===== config.mk =====
export PLATFORM = asap7
export DESIGN_NAME = param_sh_unit_flat
export DESIGN_NICKNAME = d
export VERILOG_FILES = /design/src/rtl/param_sh_if.sv /design/src/rtl/param_sh_unit.sv /design/src/flat_wrapper.sv
export SDC_FILE = /design/constraint.sdc
export NUM_CORES = 1
export LEC_CHECK = 0
export BUFFER_PORTS_ARGS = -buffer_cell BUFx2_ASAP7_75t_R
export CORE_AREA = 1.2 1.2 8.7 12.6
export CORNER = WC
export DETAILED_ROUTE_END_ITERATION = 8
export DIE_AREA = 0 0 9.9 13.8
export MAX_ROUTING_LAYER = M5
export SLEW_MARGIN = 40
export SYNTH_ARGS = -nofsm -noshare
export SYNTH_HDL_FRONTEND = slang
export SYNTH_SLANG_ARGS = --single-unit

===== constraint.sdc =====
# times in ps, capacitances in fF
create_clock -name clk -period 1060 [get_ports clk]
set_input_delay 0 -clock clk [delete_from_list [all_inputs] [get_ports clk]]
set_output_delay 0 -clock clk [all_outputs]
set_load 0.5 [all_outputs]

===== src/rtl/param_sh_if.sv =====
// Control/data bundle for param_sh_unit: load/start requests, shift setup, and the
// register contents with the busy/done handshake.
interface param_sh_if #(
  parameter int WIDTH = 16
);
  localparam int CW = $clog2(WIDTH) + 1;

  logic [WIDTH-1:0] d;
  logic             ld;
  logic             start;
  logic [2:0]       mode;
  logic [CW-1:0]    amt;
  logic             sh_in;
  logic [WIDTH-1:0] q;
  logic             sh_out;
  logic             busy;
  logic             done;

  modport master (
    output d, ld, start, mode, amt, sh_in,
    input  q, sh_out, busy, done
  );

  modport slave (
    input  d, ld, start, mode, amt, sh_in,
    output q, sh_out, busy, done
  );
endinterface


===== src/rtl/param_sh_unit.sv =====
// Parametrised load/shift register: parallel load in IDLE, then one shift per clock
// by a saturated amount in a mode captured at start, ending with a one-cycle done.
module param_sh_unit #(
  parameter int WIDTH = 16
) (
  input logic        clk,
  input logic        rst_b,
  param_sh_if.slave  sh
);
  localparam int CW = $clog2(WIDTH) + 1;

  typedef enum logic [1:0] {S_IDLE, S_SHIFT, S_DONE} state_t;

  state_t           state_q, state_d;
  logic [WIDTH-1:0] data_q, data_d;
  logic             sh_out_q, sh_out_d;
  logic [CW-1:0]    cnt_q, cnt_d;
  logic [2:0]       mode_q, mode_d;
  logic [CW-1:0]    n_amt;
  logic [WIDTH:0]   shift_res;
  logic [2:0]       shift_mode;

  // Amounts beyond the register width behave as a full-width shift.
  function automatic logic [CW-1:0] sat_amt(input logic [CW-1:0] a);
    if (a > CW'(WIDTH)) return CW'(WIDTH);
    return a;
  endfunction

  // Returns {bit shifted out, new register value}; unknown modes hold both.
  function automatic logic [WIDTH:0] shift_op(input logic [2:0]       m,
                                              input logic [WIDTH-1:0] v,
                                              input logic             fill,
                                              input logic             so_prev);
    case (m)
      3'b000:  return {v[WIDTH-1], v[WIDTH-2:0], fill};
      3'b001:  return {v[0], fill, v[WIDTH-1:1]};
      3'b010:  return {v[0], v[WIDTH-1], v[WIDTH-1:1]};
      3'b011:  return {v[WIDTH-1], v[WIDTH-2:0], v[WIDTH-1]};
      3'b100:  return {v[0], v[0], v[WIDTH-1:1]};
      default: return {so_prev, v};
    endcase
  endfunction

  always_comb begin
    n_amt      = sat_amt(sh.amt);
    shift_mode = (state_q == S_IDLE) ? sh.mode : mode_q;
    shift_res  = shift_op(shift_mode, data_q, sh.sh_in, sh_out_q);
  end

  always_comb begin
    state_d  = state_q;
    data_d   = data_q;
    sh_out_d = sh_out_q;
    cnt_d    = cnt_q;
    mode_d   = mode_q;
    case (state_q)
      S_IDLE: begin
        if (sh.ld) begin
          data_d = sh.d;
        end else if (sh.start) begin
          mode_d = sh.mode;
          if (n_amt == '0) begin
            state_d = S_DONE;
          end else begin
            {sh_out_d, data_d} = shift_res;
            if (n_amt == CW'(1)) begin
              state_d = S_DONE;
            end else begin
              cnt_d   = n_amt - CW'(1);
              state_d = S_SHIFT;
            end
          end
        end
      end
      S_SHIFT: begin
        {sh_out_d, data_d} = shift_res;
        cnt_d = cnt_q - CW'(1);
        if (cnt_q == CW'(1)) state_d = S_DONE;
      end
      S_DONE: begin
        state_d = S_IDLE;
      end
      default: begin
        state_d = S_IDLE;
      end
    endcase
  end

  // State register; reset clears contents too so a mid-shift abort leaves q at zero.
  always_ff @(posedge clk) begin
    if (!rst_b) begin
      state_q  <= S_IDLE;
      data_q   <= '0;
      sh_out_q <= 1'b0;
      cnt_q    <= '0;
      mode_q   <= 3'b000;
    end else begin
      state_q  <= state_d;
      data_q   <= data_d;
      sh_out_q <= sh_out_d;
      cnt_q    <= cnt_d;
      mode_q   <= mode_d;
    end
  end

  assign sh.q      = data_q;
  assign sh.sh_out = sh_out_q;
  assign sh.busy   = (state_q == S_SHIFT);
  assign sh.done   = (state_q == S_DONE);
endmodule


===== src/flat_wrapper.sv =====
// flat-port wrapper written by rule: the top's interface ports become plain ports
module param_sh_unit_flat 
#(
  parameter int WIDTH = 16
)
  (clk, rst_b, sh_d, sh_ld, sh_start, sh_mode, sh_amt, sh_sh_in, sh_q, sh_sh_out, sh_busy, sh_done);
  param_sh_if #(.WIDTH(WIDTH)) sh_i ();
  input logic clk;
  input logic rst_b;
  input wire logic [$bits(sh_i.d)-1:0] sh_d;
  input wire logic [$bits(sh_i.ld)-1:0] sh_ld;
  input wire logic [$bits(sh_i.start)-1:0] sh_start;
  input wire logic [$bits(sh_i.mode)-1:0] sh_mode;
  input wire logic [$bits(sh_i.amt)-1:0] sh_amt;
  input wire logic [$bits(sh_i.sh_in)-1:0] sh_sh_in;
  output wire logic [$bits(sh_i.q)-1:0] sh_q;
  output wire logic [$bits(sh_i.sh_out)-1:0] sh_sh_out;
  output wire logic [$bits(sh_i.busy)-1:0] sh_busy;
  output wire logic [$bits(sh_i.done)-1:0] sh_done;
  assign sh_i.d = sh_d;
  assign sh_i.ld = sh_ld;
  assign sh_i.start = sh_start;
  assign sh_i.mode = sh_mode;
  assign sh_i.amt = sh_amt;
  assign sh_i.sh_in = sh_sh_in;
  assign sh_q = sh_i.q;
  assign sh_sh_out = sh_i.sh_out;
  assign sh_busy = sh_i.busy;
  assign sh_done = sh_i.done;
  param_sh_unit #(.WIDTH(WIDTH)) u_core (.clk(clk), .rst_b(rst_b), .sh(sh_i));
endmodule

### Word level (Yosys, flattened, before mapping)

Index checks and enable logic that the tools add are counted.

| storage, ports and cells | value |
|---|---|
| register bits after elaboration | 27 |
| bits of input ports | 29 |
| output and inout bits | 19 |
| word-level logic and storage cells | 57 |

| cells by class | value |
|---|---|
| $add $sub $neg | 2 |
| order comparisons | 1 |
| eq/ne operators | 15 |
| muxes and demuxes | 24 |
| bitwise operators | 1 |
| reductions and logical operators | 9 |

Operator list:

| operator | number |
|---|---|
| $pmux W17 S5 | 1 |
| $mux W16 | 3 |
| $pmux W16 S2 | 1 |
| $mux W5 | 6 |
| $eq A5 B1 Y1 const B | 2 |
| $mux W2 | 5 |
| $pmux W5 S2 | 1 |
| $sub A5 B1 Y5 const B | 2 |
| $reduce_and A3 Y1 | 3 |
| $ne A2 B2 Y1 const B | 4 |
| $eq A3 B2 Y1 const B | 2 |
| $ne A3 B3 Y1 const B | 2 |
| $gt A5 B5 Y1 const B | 1 |
| $logic_not A5 Y1 | 1 |
| $reduce_and A5 Y1 | 1 |
| $mux W1 | 4 |
| $pmux W2 S2 | 1 |
| $reduce_and A4 Y1 | 1 |
| $eq A3 B1 Y1 const B | 1 |
| $eq A3 B3 Y1 const B | 1 |
| $logic_not A3 Y1 | 1 |
| $mux W3 | 1 |
| $eq A2 B1 Y1 const B | 1 |
| $eq A2 B2 Y1 const B | 1 |
| other kinds (5) | 5 |

### Logic depth before layout (Yosys ltp)

Gate-level depths: netlist of the first run.

| logic depth | value |
|---|---|
| depth after elaboration | 9 |
| depth in mapped cells | 9 |
| gate-level depth less buffers | 6 |

### Worst setup path before layout of the first run

Ideal clock, no wire load.

| timing | value |
|---|---|
| path kind | register to register |
| start point | register u_core.state_q[1] |
| end point | register u_core.data_q[15] (netlist: u_core.sh.q[15]) |
| library setup time | 7.9 ps |
| arrival time | 428.6 ps |
| data required time | 1052.1 ps |
| path slack | 623.4 ps |
| cell stages (with the launch flop) | 10 |
| buffers on the path | 3 |
| period minus slack after synthesis | 436.6 ps |
| path through | DFFHQNx1 -> BUFx12f -> NAND2x2 -> BUFx6f -> NAND2x1 -> OA211x2 -> OA21x2 -> OR4x1 -> OA211x2 -> BUFx6f |

| on the way | value |
|---|---|
| word-level cells in the longest chain between the ends | 8 |
| elaborated cells on any way between the ends | 17 |
| those cells by class | eq/ne: 7; mux: 6; reduce/logical: 4 |

RTL lines:

| item | RTL line | text |
|---|---|---|
| start: declaration | param_sh_unit.sv:14 | `state_t state_q, state_d;` |
| start signal: assignment | param_sh_unit.sv:98 | `state_q <= state_d;` |
| $logic_not A2 Y1 | param_sh_unit.sv:46, param_sh_unit.sv:56 |  |
| $mux W3 | param_sh_unit.sv:46 | `shift_mode = (state_q == S_IDLE) ? sh.mode : mode_q;` |
| $eq A3 B3 Y1, or another cell as far along | param_sh_unit.sv:34 | `case (m)` |
| $pmux W17 S5 | param_sh_unit.sv:34 |  |
| $mux W16 | param_sh_unit.sv:62 | `if (n_amt == '0) begin` |
| $mux W16 | param_sh_unit.sv:60 | `end else if (sh.start) begin` |
| $mux W16 | param_sh_unit.sv:58 | `if (sh.ld) begin` |
| $pmux W16 S2 | param_sh_unit.sv:56 | `case (state_q)` |
| end signal: assignment | param_sh_unit.sv:99 | `data_q <= data_d;` |
| end: declaration | param_sh_unit.sv:15 | `logic [WIDTH-1:0] data_q, data_d;` |

Several ways; a longest one is shown, not always the timed one. The select of a mux whose other input is x is not followed.
A chain may end at the register's enable or synchronous reset.

### Final worst setup path of the first run

| timing | value |
|---|---|
| start point | register u_core.state_q[1] |
| end point | register u_core.data_q[6] (netlist: u_core.sh.q[6]) |

Same word-level chain as after synthesis.

==> metrics.txt, run 1 <==
GRT overflow 0; period utilisation layout 46.5%; sequential area share after synthesis 24.2%; Pint 0.0000520 W; fin util 46.2%; CTS Hold Buffers Added 22; Post-synth top cells 34 x INVx1, 27 x DFFHQNx1, 25 x OA21x2; flop2flop setup slack 567 ps; initial core utilization 39.5%; CTS tree done; Post-Syn Nets 305; CTS clk-pin slew, worst paths 46 ps; core box area 82.5 um^2; die area 137 um^2; post-DR wirelength/cell 1.72 um; arrival time worst endpoint 557 ps; mean post-synth cell area 0.118 um^2; total power 0.0000774 W; FF-to-FF Start u_core.state_q[1]$_SDFFE_PN0P_; vias per inst 6.37; IO buf count 47; Pre-antenna DRT Iters 4; Switching Fraction 32.4%; post-synth top area cell DFFHQNx1; Clk pwr share 19.5%; final WL 707 um; startpoint types flip-flop; tightest slew margin relative to the limit 53.2%; Max-Cap Viols 0; Worst-Margin Slew 150 ps; top cells by area, synth DFFHQNx1 24%, OA21x2 7.8%, AO221x1 6.7%; diode count 0; Final WS setup 567 ps; share of total power in combinational logic 41.0%; Ys Warns 1; worst hold path type input port to flip-flop; Clock Skews 4.60 ps; routability congestion estimate 0.568; first-pass GRT wire length 1160 um; number of buffers on the longest clock path 2; DRC viols 0; synth unique cells 33; setup tns final 0 ps; nets 358; Mapped Area 32.6 um^2; RSZ-0062 raised after global routing no; outcome finished, final reports clean; final setup fails 0; Max Fclk 2030 MHz; post-route ant nets 0; die height 13.8 um; Crit. Startpoint u_core.state_q[1]$_SDFFE_PN0P_; pre-CTS WS 568 ps; most frequent cell after synthesis INVx1; Hold Fails Final Rpt 0; clk sinks 27; fraction of layout cells with a size suffix above 1 47.0%; Final min period 493 ps; Root Buffer Master BUFx4; Net Switching 0.0000251 W; ys flop type DFFHQNx1; fraction of registers with async set/reset 0%; number of global-route vias before repair 2,597; worst-path fanout max 15; peak supply drop 544 uV; post_cts resized 0; HPWL after DPL 536 um; hold_sp sh_amt[4]; CP Class flip-flop to flip-flop; Synth-to-Final Area Change 16.9%; H-tree Lvls 1; Detailed Route Iter0 Violations 101; setup bufs post-CTS 0; largest net degree at the start of global routing 28; required time of the critical path 1124 ps; die width 9.90 um; Max Transition Viols Final 0; Critical Path End Type flip-flop; leak pwr 418 nW; I/O pin count 48; share of the synthesized area in the top cell type 24.2%; Total GRT Usage 8.30%; via count 2,611; CTS Buf Count 3; Sequential Power Share 39.5%; Cells after Synth 276; Worst-Skew Late Latency 82 ps; Cell Rows 41; PwrDens 2030 nW/um^2; #FFs+latches synth 27
-- placed cells by master, fill, tap and decap left out, drive strengths merged --
cell type,instances
AOI22,2
OA33,1
INV,37
AO221,15
NAND2,21
XNOR2,8
OR4,4
NOR2,18
OA21,25
OA211,15
OR3,13
OAI21,2
OR2,3
AO21,22
AND3,10
AND4,3
AOI221,1
AO22,15
AOI21,1
AOI211,1
AND2,8
DFFHQN,27
AO32,1
BUF,75
-- per-stage QoR --
stage | hold WS (ps) | area (um^2) | instances
2_1_floorplan | 12.6 | 32.6 | 276
3_3_place_gp | 61.5 | 35.8 | 382
3_5_place_dp | 61.8 | 36.0 | 384
4_1_cts | 2.26 | 38.1 | 410
5_1_grt | 1.27 | 38.1 | 410
6_report | 3.29 | 38.1 | 410
-- sequential cells by signal, indices dropped and copies added, names as in the netlist --
name / flops
u_core.cnt_q: 5
u_core.sh.sh_out: 1
u_core.state_q: 2
u_core.sh.q: 16
u_core.mode_q: 3
-- area by class of cell --
type,count,area (um^2)
clock buffers,4,0.510
fillers,468,44.4
inverters,37,1.66
multi-input cells,189,20.5
flip-flops and latches,27,7.87
well taps,82,2.39
repair buffers,71,5.21
-- cell families (layout without fill, tap and decap cells) --
logic type | count (synthesis) | after routing | share of synthesized area (%)
buffers and inverters | 60 | 112 | 13.1
AOI/OAI and AO/OA | 101 | 101 | 36.2
xor gates and xnor gates | 8 | 8 | 3.94
DFF | 27 | 27 | 24.2
and+or+nand+nor | 80 | 80 | 22.6
-- final timing paths --
check | cells past startpoint | end
worst max-delay path | 6 | u_core.sh.q[6]$_SDFFE_PN0P_
worst min-delay path | 3 | u_core.cnt_q[0]$_SDFFE_PN0P_
worst max register to register | 6 | u_core.sh.q[6]$_SDFFE_PN0P_
worst min register to register | 2 | u_core.sh.q[4]$_SDFFE_PN0P_
-- power groups by stage --
| stage | Combinational [W] | Clock, W | Sequential [W] |
|---|---|---|---|
| after CTS | 0.0000319 | 0.0000153 | 0.0000306 |
| after global placement | 0.0000305 | 0 | 0.0000317 |
| final | 0.0000317 | 0.0000151 | 0.0000306 |
| after detailed placement | 0.0000308 | 0 | 0.0000316 |
| after floorplan | 0.0000272 | 0 | 0.0000311 |
| after global routing | 0.0000336 | 0.0000160 | 0.0000309 |
-- worst max-delay path, cell delays in order (launching register included) --
cell	delay, ps
DFFHQNx1	136
NAND2x2	75
OR3x1	52
AND4x2	87
AO221x1	55
AO22x1	34
AO21x2	32
-- layer usage --
metal	wire [um]	vias to the layer above	GRT usage, %
M4	32	23	1.06
M3	368	122	14.1
M1	-	1079	-
M5	23	0	2.11
M2	282	1387	13.3
M6	0	0	-
M7	0	-	-
Note: power is estimated with default switching activity, not from simulation.
==> run 2, diff against run 1 <==
==> constraint.sdc (replaced) <==
# times in ps, capacitances in fF
create_clock -name clk -period 480 [get_ports clk]
set_input_delay 0 -clock clk [delete_from_list [all_inputs] [get_ports clk]]
set_output_delay 0 -clock clk [all_outputs]
set_load 0.5 [all_outputs]
==> metrics.txt, run 2 (synthesis gave the netlist of run 1 again) <==
outcome finished, final reports clean (unchanged); Min-Delay Path Depth 3 (unchanged); FF-to-FF Start u_core.state_q[0]$_SDFFE_PN0P_ (was u_core.state_q[1]$_SDFFE_PN0P_); Pint 0.000115 W (was 0.0000520 W); core box area 82.5 um^2 (unchanged); first-pass GRT wire length 1200 um (was 1160 um); fraction of layout cells with a size suffix above 1 47.3% (was 47.0%); Net Switching 0.0000547 W (was 0.0000251 W); worst hold path type input port to flip-flop (unchanged); CTS tree done (unchanged); die area 137 um^2 (unchanged); clk sinks 27 (unchanged); initial core utilization 39.5% (unchanged); H-tree Lvls 1 (unchanged); number of buffers on the longest clock path 2 (unchanged); Worst-Margin Slew 155 ps (was 150 ps); HPWL after DPL 539 um (was 536 um); Final WS setup 16.3 ps (was 567 ps); Cell Rows 41 (unchanged); number of global-route vias before repair 2,669 (was 2,597); setup tns final 0 ps (unchanged); number of flip-flops under the largest register name 16 (unchanged); Worst-Skew Late Latency 80 ps (was 82 ps); peak supply drop 1570 uV (was 544 uV); post-DR wirelength/cell 1.70 um (was 1.72 um); PwrDens 4430 nW/um^2 (was 2030 nW/um^2); Max Fclk 2160 MHz (was 2030 MHz); IO buf count 47 (unchanged); via count 2,608 (was 2,611); pre-CTS WS 20.1 ps (was 568 ps); r2r endpoint u_core.sh.q[6]$_SDFFE_PN0P_ (unchanged); startpoint types flip-flop (unchanged); flop2flop setup slack 16 ps (was 567 ps); worst-path fanout max 15 (unchanged); DRC viols 0 (unchanged); Root Buffer Master BUFx4 (unchanged); Max-Cap Viols 0 (unchanged); CTS Buf Count 3 (unchanged); Final min period 464 ps (was 493 ps); leak pwr 422 nW (was 418 nW); Switching Fraction 32.1% (was 32.4%); Crit. Startpoint u_core.state_q[0]$_SDFFE_PN0P_ (was u_core.state_q[1]$_SDFFE_PN0P_); RSZ-0062 raised after global routing no (unchanged); Hold Fails Final Rpt 0 (unchanged); hold_sp sh_amt[4] (unchanged); die width 9.90 um (unchanged); Clock Skews 4.74 ps (was 4.60 ps); GRT overflow 0 (unchanged); Total GRT Usage 8.38% (was 8.30%); I/O pin count 48 (unchanged); Worst Hold End u_core.cnt_q[0]$_SDFFE_PN0P_ (unchanged); tightest slew margin relative to the limit 51.7% (was 53.2%); Reg2Reg Depth 6 (unchanged); required time of the critical path 543 ps (was 1124 ps); Pre-antenna DRT Iters 4 (unchanged); final setup fails 0 (unchanged); Clk pwr share 19.0% (was 19.5%); commonest non-fill, non-tap cell in the layout BUFx2 (unchanged); Sequential Power Share 39.6% (was 39.5%); die height 13.8 um (unchanged); final WL 705 um (was 707 um); period utilisation layout 96.6% (was 46.5%); Synth-to-Final Area Change 17.7% (was 16.9%); arrival time worst endpoint 527 ps (was 557 ps); share of total power in combinational logic 41.3% (was 41.0%); post-route ant nets 0 (unchanged); routability congestion estimate 0.566 (was 0.568); largest net degree at the start of global routing 28 (unchanged); diode count 0 (unchanged); Max Transition Viols Final 0 (unchanged); setup bufs post-CTS 0 (unchanged); nets 362 (was 358); CP Class flip-flop to flip-flop (unchanged); fin util 46.5% (was 46.2%); Critical Path End Type flip-flop (unchanged); CTS clk-pin slew, worst paths 45 ps (was 46 ps); vias per inst 6.30 (was 6.37); most frequent cells in the layout 74 x BUFx2, 34 x INVx1, 27 x DFFHQNx1, 25 x OA21x2 (was 69 x BUFx2, 34 x INVx1, 27 x DFFHQNx1, 25 x OA21x2); Detailed Route Iter0 Violations 78 (was 101)
-- run 2: cell types whose count changed in the layout (fill, tap and decap cells not counted), sizes merged --
cell	previous run	this run
BUF	75	79
-- run 2: worst max-delay path by stage --
| stage | slack (ps) | end |
|---|---|---|
| finish | 16 | u_core.sh.q[6]$_SDFFE_PN0P_ |
| global route | 3 | u_core.sh.q[1]$_SDFFE_PN0P_ |
| CTS | 17 | u_core.sh.q[6]$_SDFFE_PN0P_ |
| detailed placement | 20 | u_core.sh.q[6]$_SDFFE_PN0P_ |
| global placement | 26 | u_core.sh.q[6]$_SDFFE_PN0P_ |
| floorplan | 43 | u_core.sh.q[15]$_SDFFE_PN0P_ |
-- run 2: worst max-delay path, stage by stage (launching register included) --
cell and delay (ps):
DFFHQNx1 117, NAND2x2 68, OR3x1 52, AND4x2 88
AO221x1 54, AO22x1 34, AO21x2 32
-- run 2: power groups by stage --
stage / logic (W) / clock network [W] / registers, W
after floorplan: 0.0000596 / 0 / 0.0000686
after detailed placement: 0.0000682 / 0 / 0.0000697
after global placement: 0.0000679 / 0 / 0.0000697
after CTS: 0.0000707 / 0.0000329 / 0.0000675
after global routing: 0.0000745 / 0.0000348 / 0.0000679
final: 0.0000703 / 0.0000324 / 0.0000674
-- run 2: repair_timing --
item,CTS,global route
endpoints found under the hold margin,20,0
gates resized for setup,0,0
hold buffers,22,0
-- run 2: cell type report --
| cell class | instances | area (um^2) |
|---|---|---|
| clock buffers | 4 | 0.510 |
| fillers | 488 | 44.1 |
| inverters | 37 | 1.66 |
| multi-input cells | 189 | 20.5 |
| flip-flops and latches | 27 | 7.87 |
| well taps | 82 | 2.39 |
| repair buffers | 75 | 5.48 |
-- run 2: layer usage --
metal	GRT usage, %	routed length [um]
M2	13.7	278
M3	14.6	374
M4	1.03	34
M5	1.49	16
M6	-	0
M7	-	0
-- run 2: metrics by stage --
| step | total power, W | cells | cell area [um^2] | hold WS, ps |
|---|---|---|---|---|
| after detailed placement | 0.000138 | 388 | 36.3 | 62.1 |
| after CTS | 0.000171 | 414 | 38.4 | 4.26 |
| after global routing | 0.000177 | 414 | 38.4 | 2.18 |
| final | 0.000170 | 414 | 38.4 | 5.04 |
| after floorplan | 0.000128 | 276 | 32.6 | 12.6 |
| after global placement | 0.000138 | 388 | 36.3 | 61.2 |
==> run 3, diff against run 2 <==
--- a/config.mk
+++ b/config.mk
@@ -6,10 +6,10 @@
 export NUM_CORES = 1
 export LEC_CHECK = 0
 export BUFFER_PORTS_ARGS = -buffer_cell BUFx2_ASAP7_75t_R
-export CORE_AREA = 1.2 1.2 8.7 12.6
+export CORE_AREA = 1.2 1.2 9.6 13.9
 export CORNER = WC
 export DETAILED_ROUTE_END_ITERATION = 8
-export DIE_AREA = 0 0 9.9 13.8
+export DIE_AREA = 0 0 10.8 15.1
 export MAX_ROUTING_LAYER = M5
 export SLEW_MARGIN = 40
 export SYNTH_ARGS = -nofsm -noshare
==> constraint.sdc (replaced) <==
# times in ps, capacitances in fF
create_clock -name clk -period 520 [get_ports clk]
set_input_delay 0 -clock clk [delete_from_list [all_inputs] [get_ports clk]]
set_output_delay 0 -clock clk [all_outputs]
set_load 0.5 [all_outputs]
==> metrics.txt, run 3 (synthesis gave the netlist of run 1 again) <==
outcome finished, final reports clean (unchanged); CTS tree done (unchanged); Clk pwr share 23.9% (was 19.0%); post_cts resized 0 (unchanged); arrival time worst endpoint 524 ps (was 527 ps); Min-Delay Path Depth 3 (unchanged); first-pass GRT wire length 1140 um (was 1200 um); Max Fclk 2170 MHz (was 2160 MHz); final setup fails 0 (unchanged); HPWL after DPL 552 um (was 539 um); die width 10.8 um (was 9.90 um); required time of the critical path 583 ps (was 543 ps); Pre-antenna DRT Iters 4 (unchanged); vias per inst 6.07 (was 6.30); Total GRT Usage 6.86% (was 8.38%); worst hold path type input port to flip-flop (unchanged); Final min period 461 ps (was 464 ps); Switching Fraction 30.8% (was 32.1%); share of total power in combinational logic 38.6% (was 41.3%); PwrDens 4290 nW/um^2 (was 4430 nW/um^2); CTS clk-pin slew, worst paths 47 ps (was 45 ps); fraction of layout cells with a size suffix above 1 47.0% (was 47.3%); commonest non-fill, non-tap cell in the layout BUFx2 (unchanged); CTS Hold Buffers Added 22 (unchanged); die height 15.1 um (was 13.8 um); core box area 103 um^2 (was 82.5 um^2); Detailed Route Iter0 Violations 88 (was 78); Root Buffer Master BUFx4 (unchanged); Sequential Power Share 37.4% (was 39.6%); worst-path fanout max 15 (unchanged); Max-Cap Viols 0 (unchanged); Hold Fails Final Rpt 0 (unchanged); period utilisation layout 88.6% (was 96.6%); post-DR wirelength/cell 1.67 um (was 1.70 um); largest net degree at the start of global routing 28 (unchanged); leak pwr 425 nW (was 422 nW); fin util 37.5% (was 46.5%); number of global-route vias before repair 2,507 (was 2,669); diode count 0 (unchanged); Clock Skews 4.90 ps (was 4.74 ps); post-route ant nets 0 (unchanged); routability congestion estimate 0.565 (was 0.566); Worst-Margin Slew 145 ps (was 155 ps); H-tree Lvls 1 (unchanged); number of flip-flops under the largest register name 16 (unchanged); CTS Buf Count 3 (unchanged); initial core utilization 31.6% (was 39.5%); die area 163 um^2 (was 137 um^2); IO buf count 47 (unchanged); Cell Rows 46 (was 41); GRT overflow 0 (unchanged); peak supply drop 1150 uV (was 1570 uV); tightest slew margin relative to the limit 54.8% (was 51.7%); CP Class flip-flop to flip-flop (unchanged); Pint 0.000115 W (about the same); DRC viols 0 (unchanged); Critical Path End Type flip-flop (unchanged); setup tns final 0 ps (unchanged); I/O pin count 48 (unchanged); setup bufs post-CTS 0 (unchanged); clk sinks 27 (unchanged); Synth-to-Final Area Change 18.8% (was 17.7%); Worst-Skew Late Latency 82 ps (was 80 ps); Max Transition Viols Final 0 (unchanged); number of buffers on the longest clock path 2 (unchanged); most frequent cells in the layout 73 x BUFx2, 34 x INVx1, 27 x DFFHQNx1, 25 x OA21x2 (was 74 x BUFx2, 34 x INVx1, 27 x DFFHQNx1, 25 x OA21x2); Fin Hold WS 2.99 ps (was 5.04 ps); Net Switching 0.0000512 W (was 0.0000547 W); startpoint types flip-flop (unchanged); RSZ-0062 raised after global routing no (unchanged); Reg2Reg Depth 6 (unchanged); via count 2,560 (was 2,608); nets 360 (was 362); final WL 703 um (was 705 um)
-- run 3: layer usage --
layer / wire length, um / global-route usage [%] / vias up
M5: 18 / 1.33 / 0
M6: 0 / - / 0
M2: 270 / 11.3 / 1344
M7: 0 / - / -
M1: - / - / 1083
M4: 52 / 1.52 / 21
M3: 360 / 11.3 / 112
-- run 3: metrics by stage --
stage          setup slack [ps]  cells  power (W)  instance area [um^2]
6_report                   59.1    422   0.000166                  38.7
5_1_grt                    42.1    422   0.000173                  38.7
4_1_cts                    59.9    422   0.000167                  38.7
3_5_place_dp               64.4    396   0.000127                  36.4
3_3_place_gp               67.9    396   0.000126                  36.4
2_1_floorplan              83.4    276   0.000118                  32.6
-- run 3: power by group through the flow --
stage	Clock (W)	Combinational, W	Sequential (W)
floorplan	0	0.0000551	0.0000633
global placement	0	0.0000622	0.0000643
detailed placement	0	0.0000624	0.0000643
CTS	0.0000403	0.0000648	0.0000623
global route	0.0000417	0.0000681	0.0000628
finish	0.0000398	0.0000642	0.0000622
-- run 3: worst paths after layout --
path	startpoint	endpoint	slack (ps)
worst min-delay path	sh_amt[4]	u_core.cnt_q[0]$_SDFFE_PN0P_	3
worst min register to register	u_core.sh.q[2]$_SDFFE_PN0P_	u_core.sh.q[2]$_SDFFE_PN0P_	108
worst max register to register	u_core.state_q[0]$_SDFFE_PN0P_	u_core.sh.q[3]$_SDFFE_PN0P_	59
worst max-delay path	u_core.state_q[0]$_SDFFE_PN0P_	u_core.sh.q[3]$_SDFFE_PN0P_	59
-- run 3: final cells by class --
class	instances	area [um^2]
fillers	562	64.5
multi-input cells	189	20.5
flip-flops and latches	27	7.87
repair buffers	73	5.32
well taps	92	2.68
inverters	37	1.66
clock buffers	4	0.744
-- run 3: worst max-delay path, cell delays in order (launching register included) --
cell and delay [ps]:
DFFHQNx1 117, NAND2x2 67, OR3x1 51, AND4x2 85, AO221x1 54, AO22x1 34
AO21x1 30
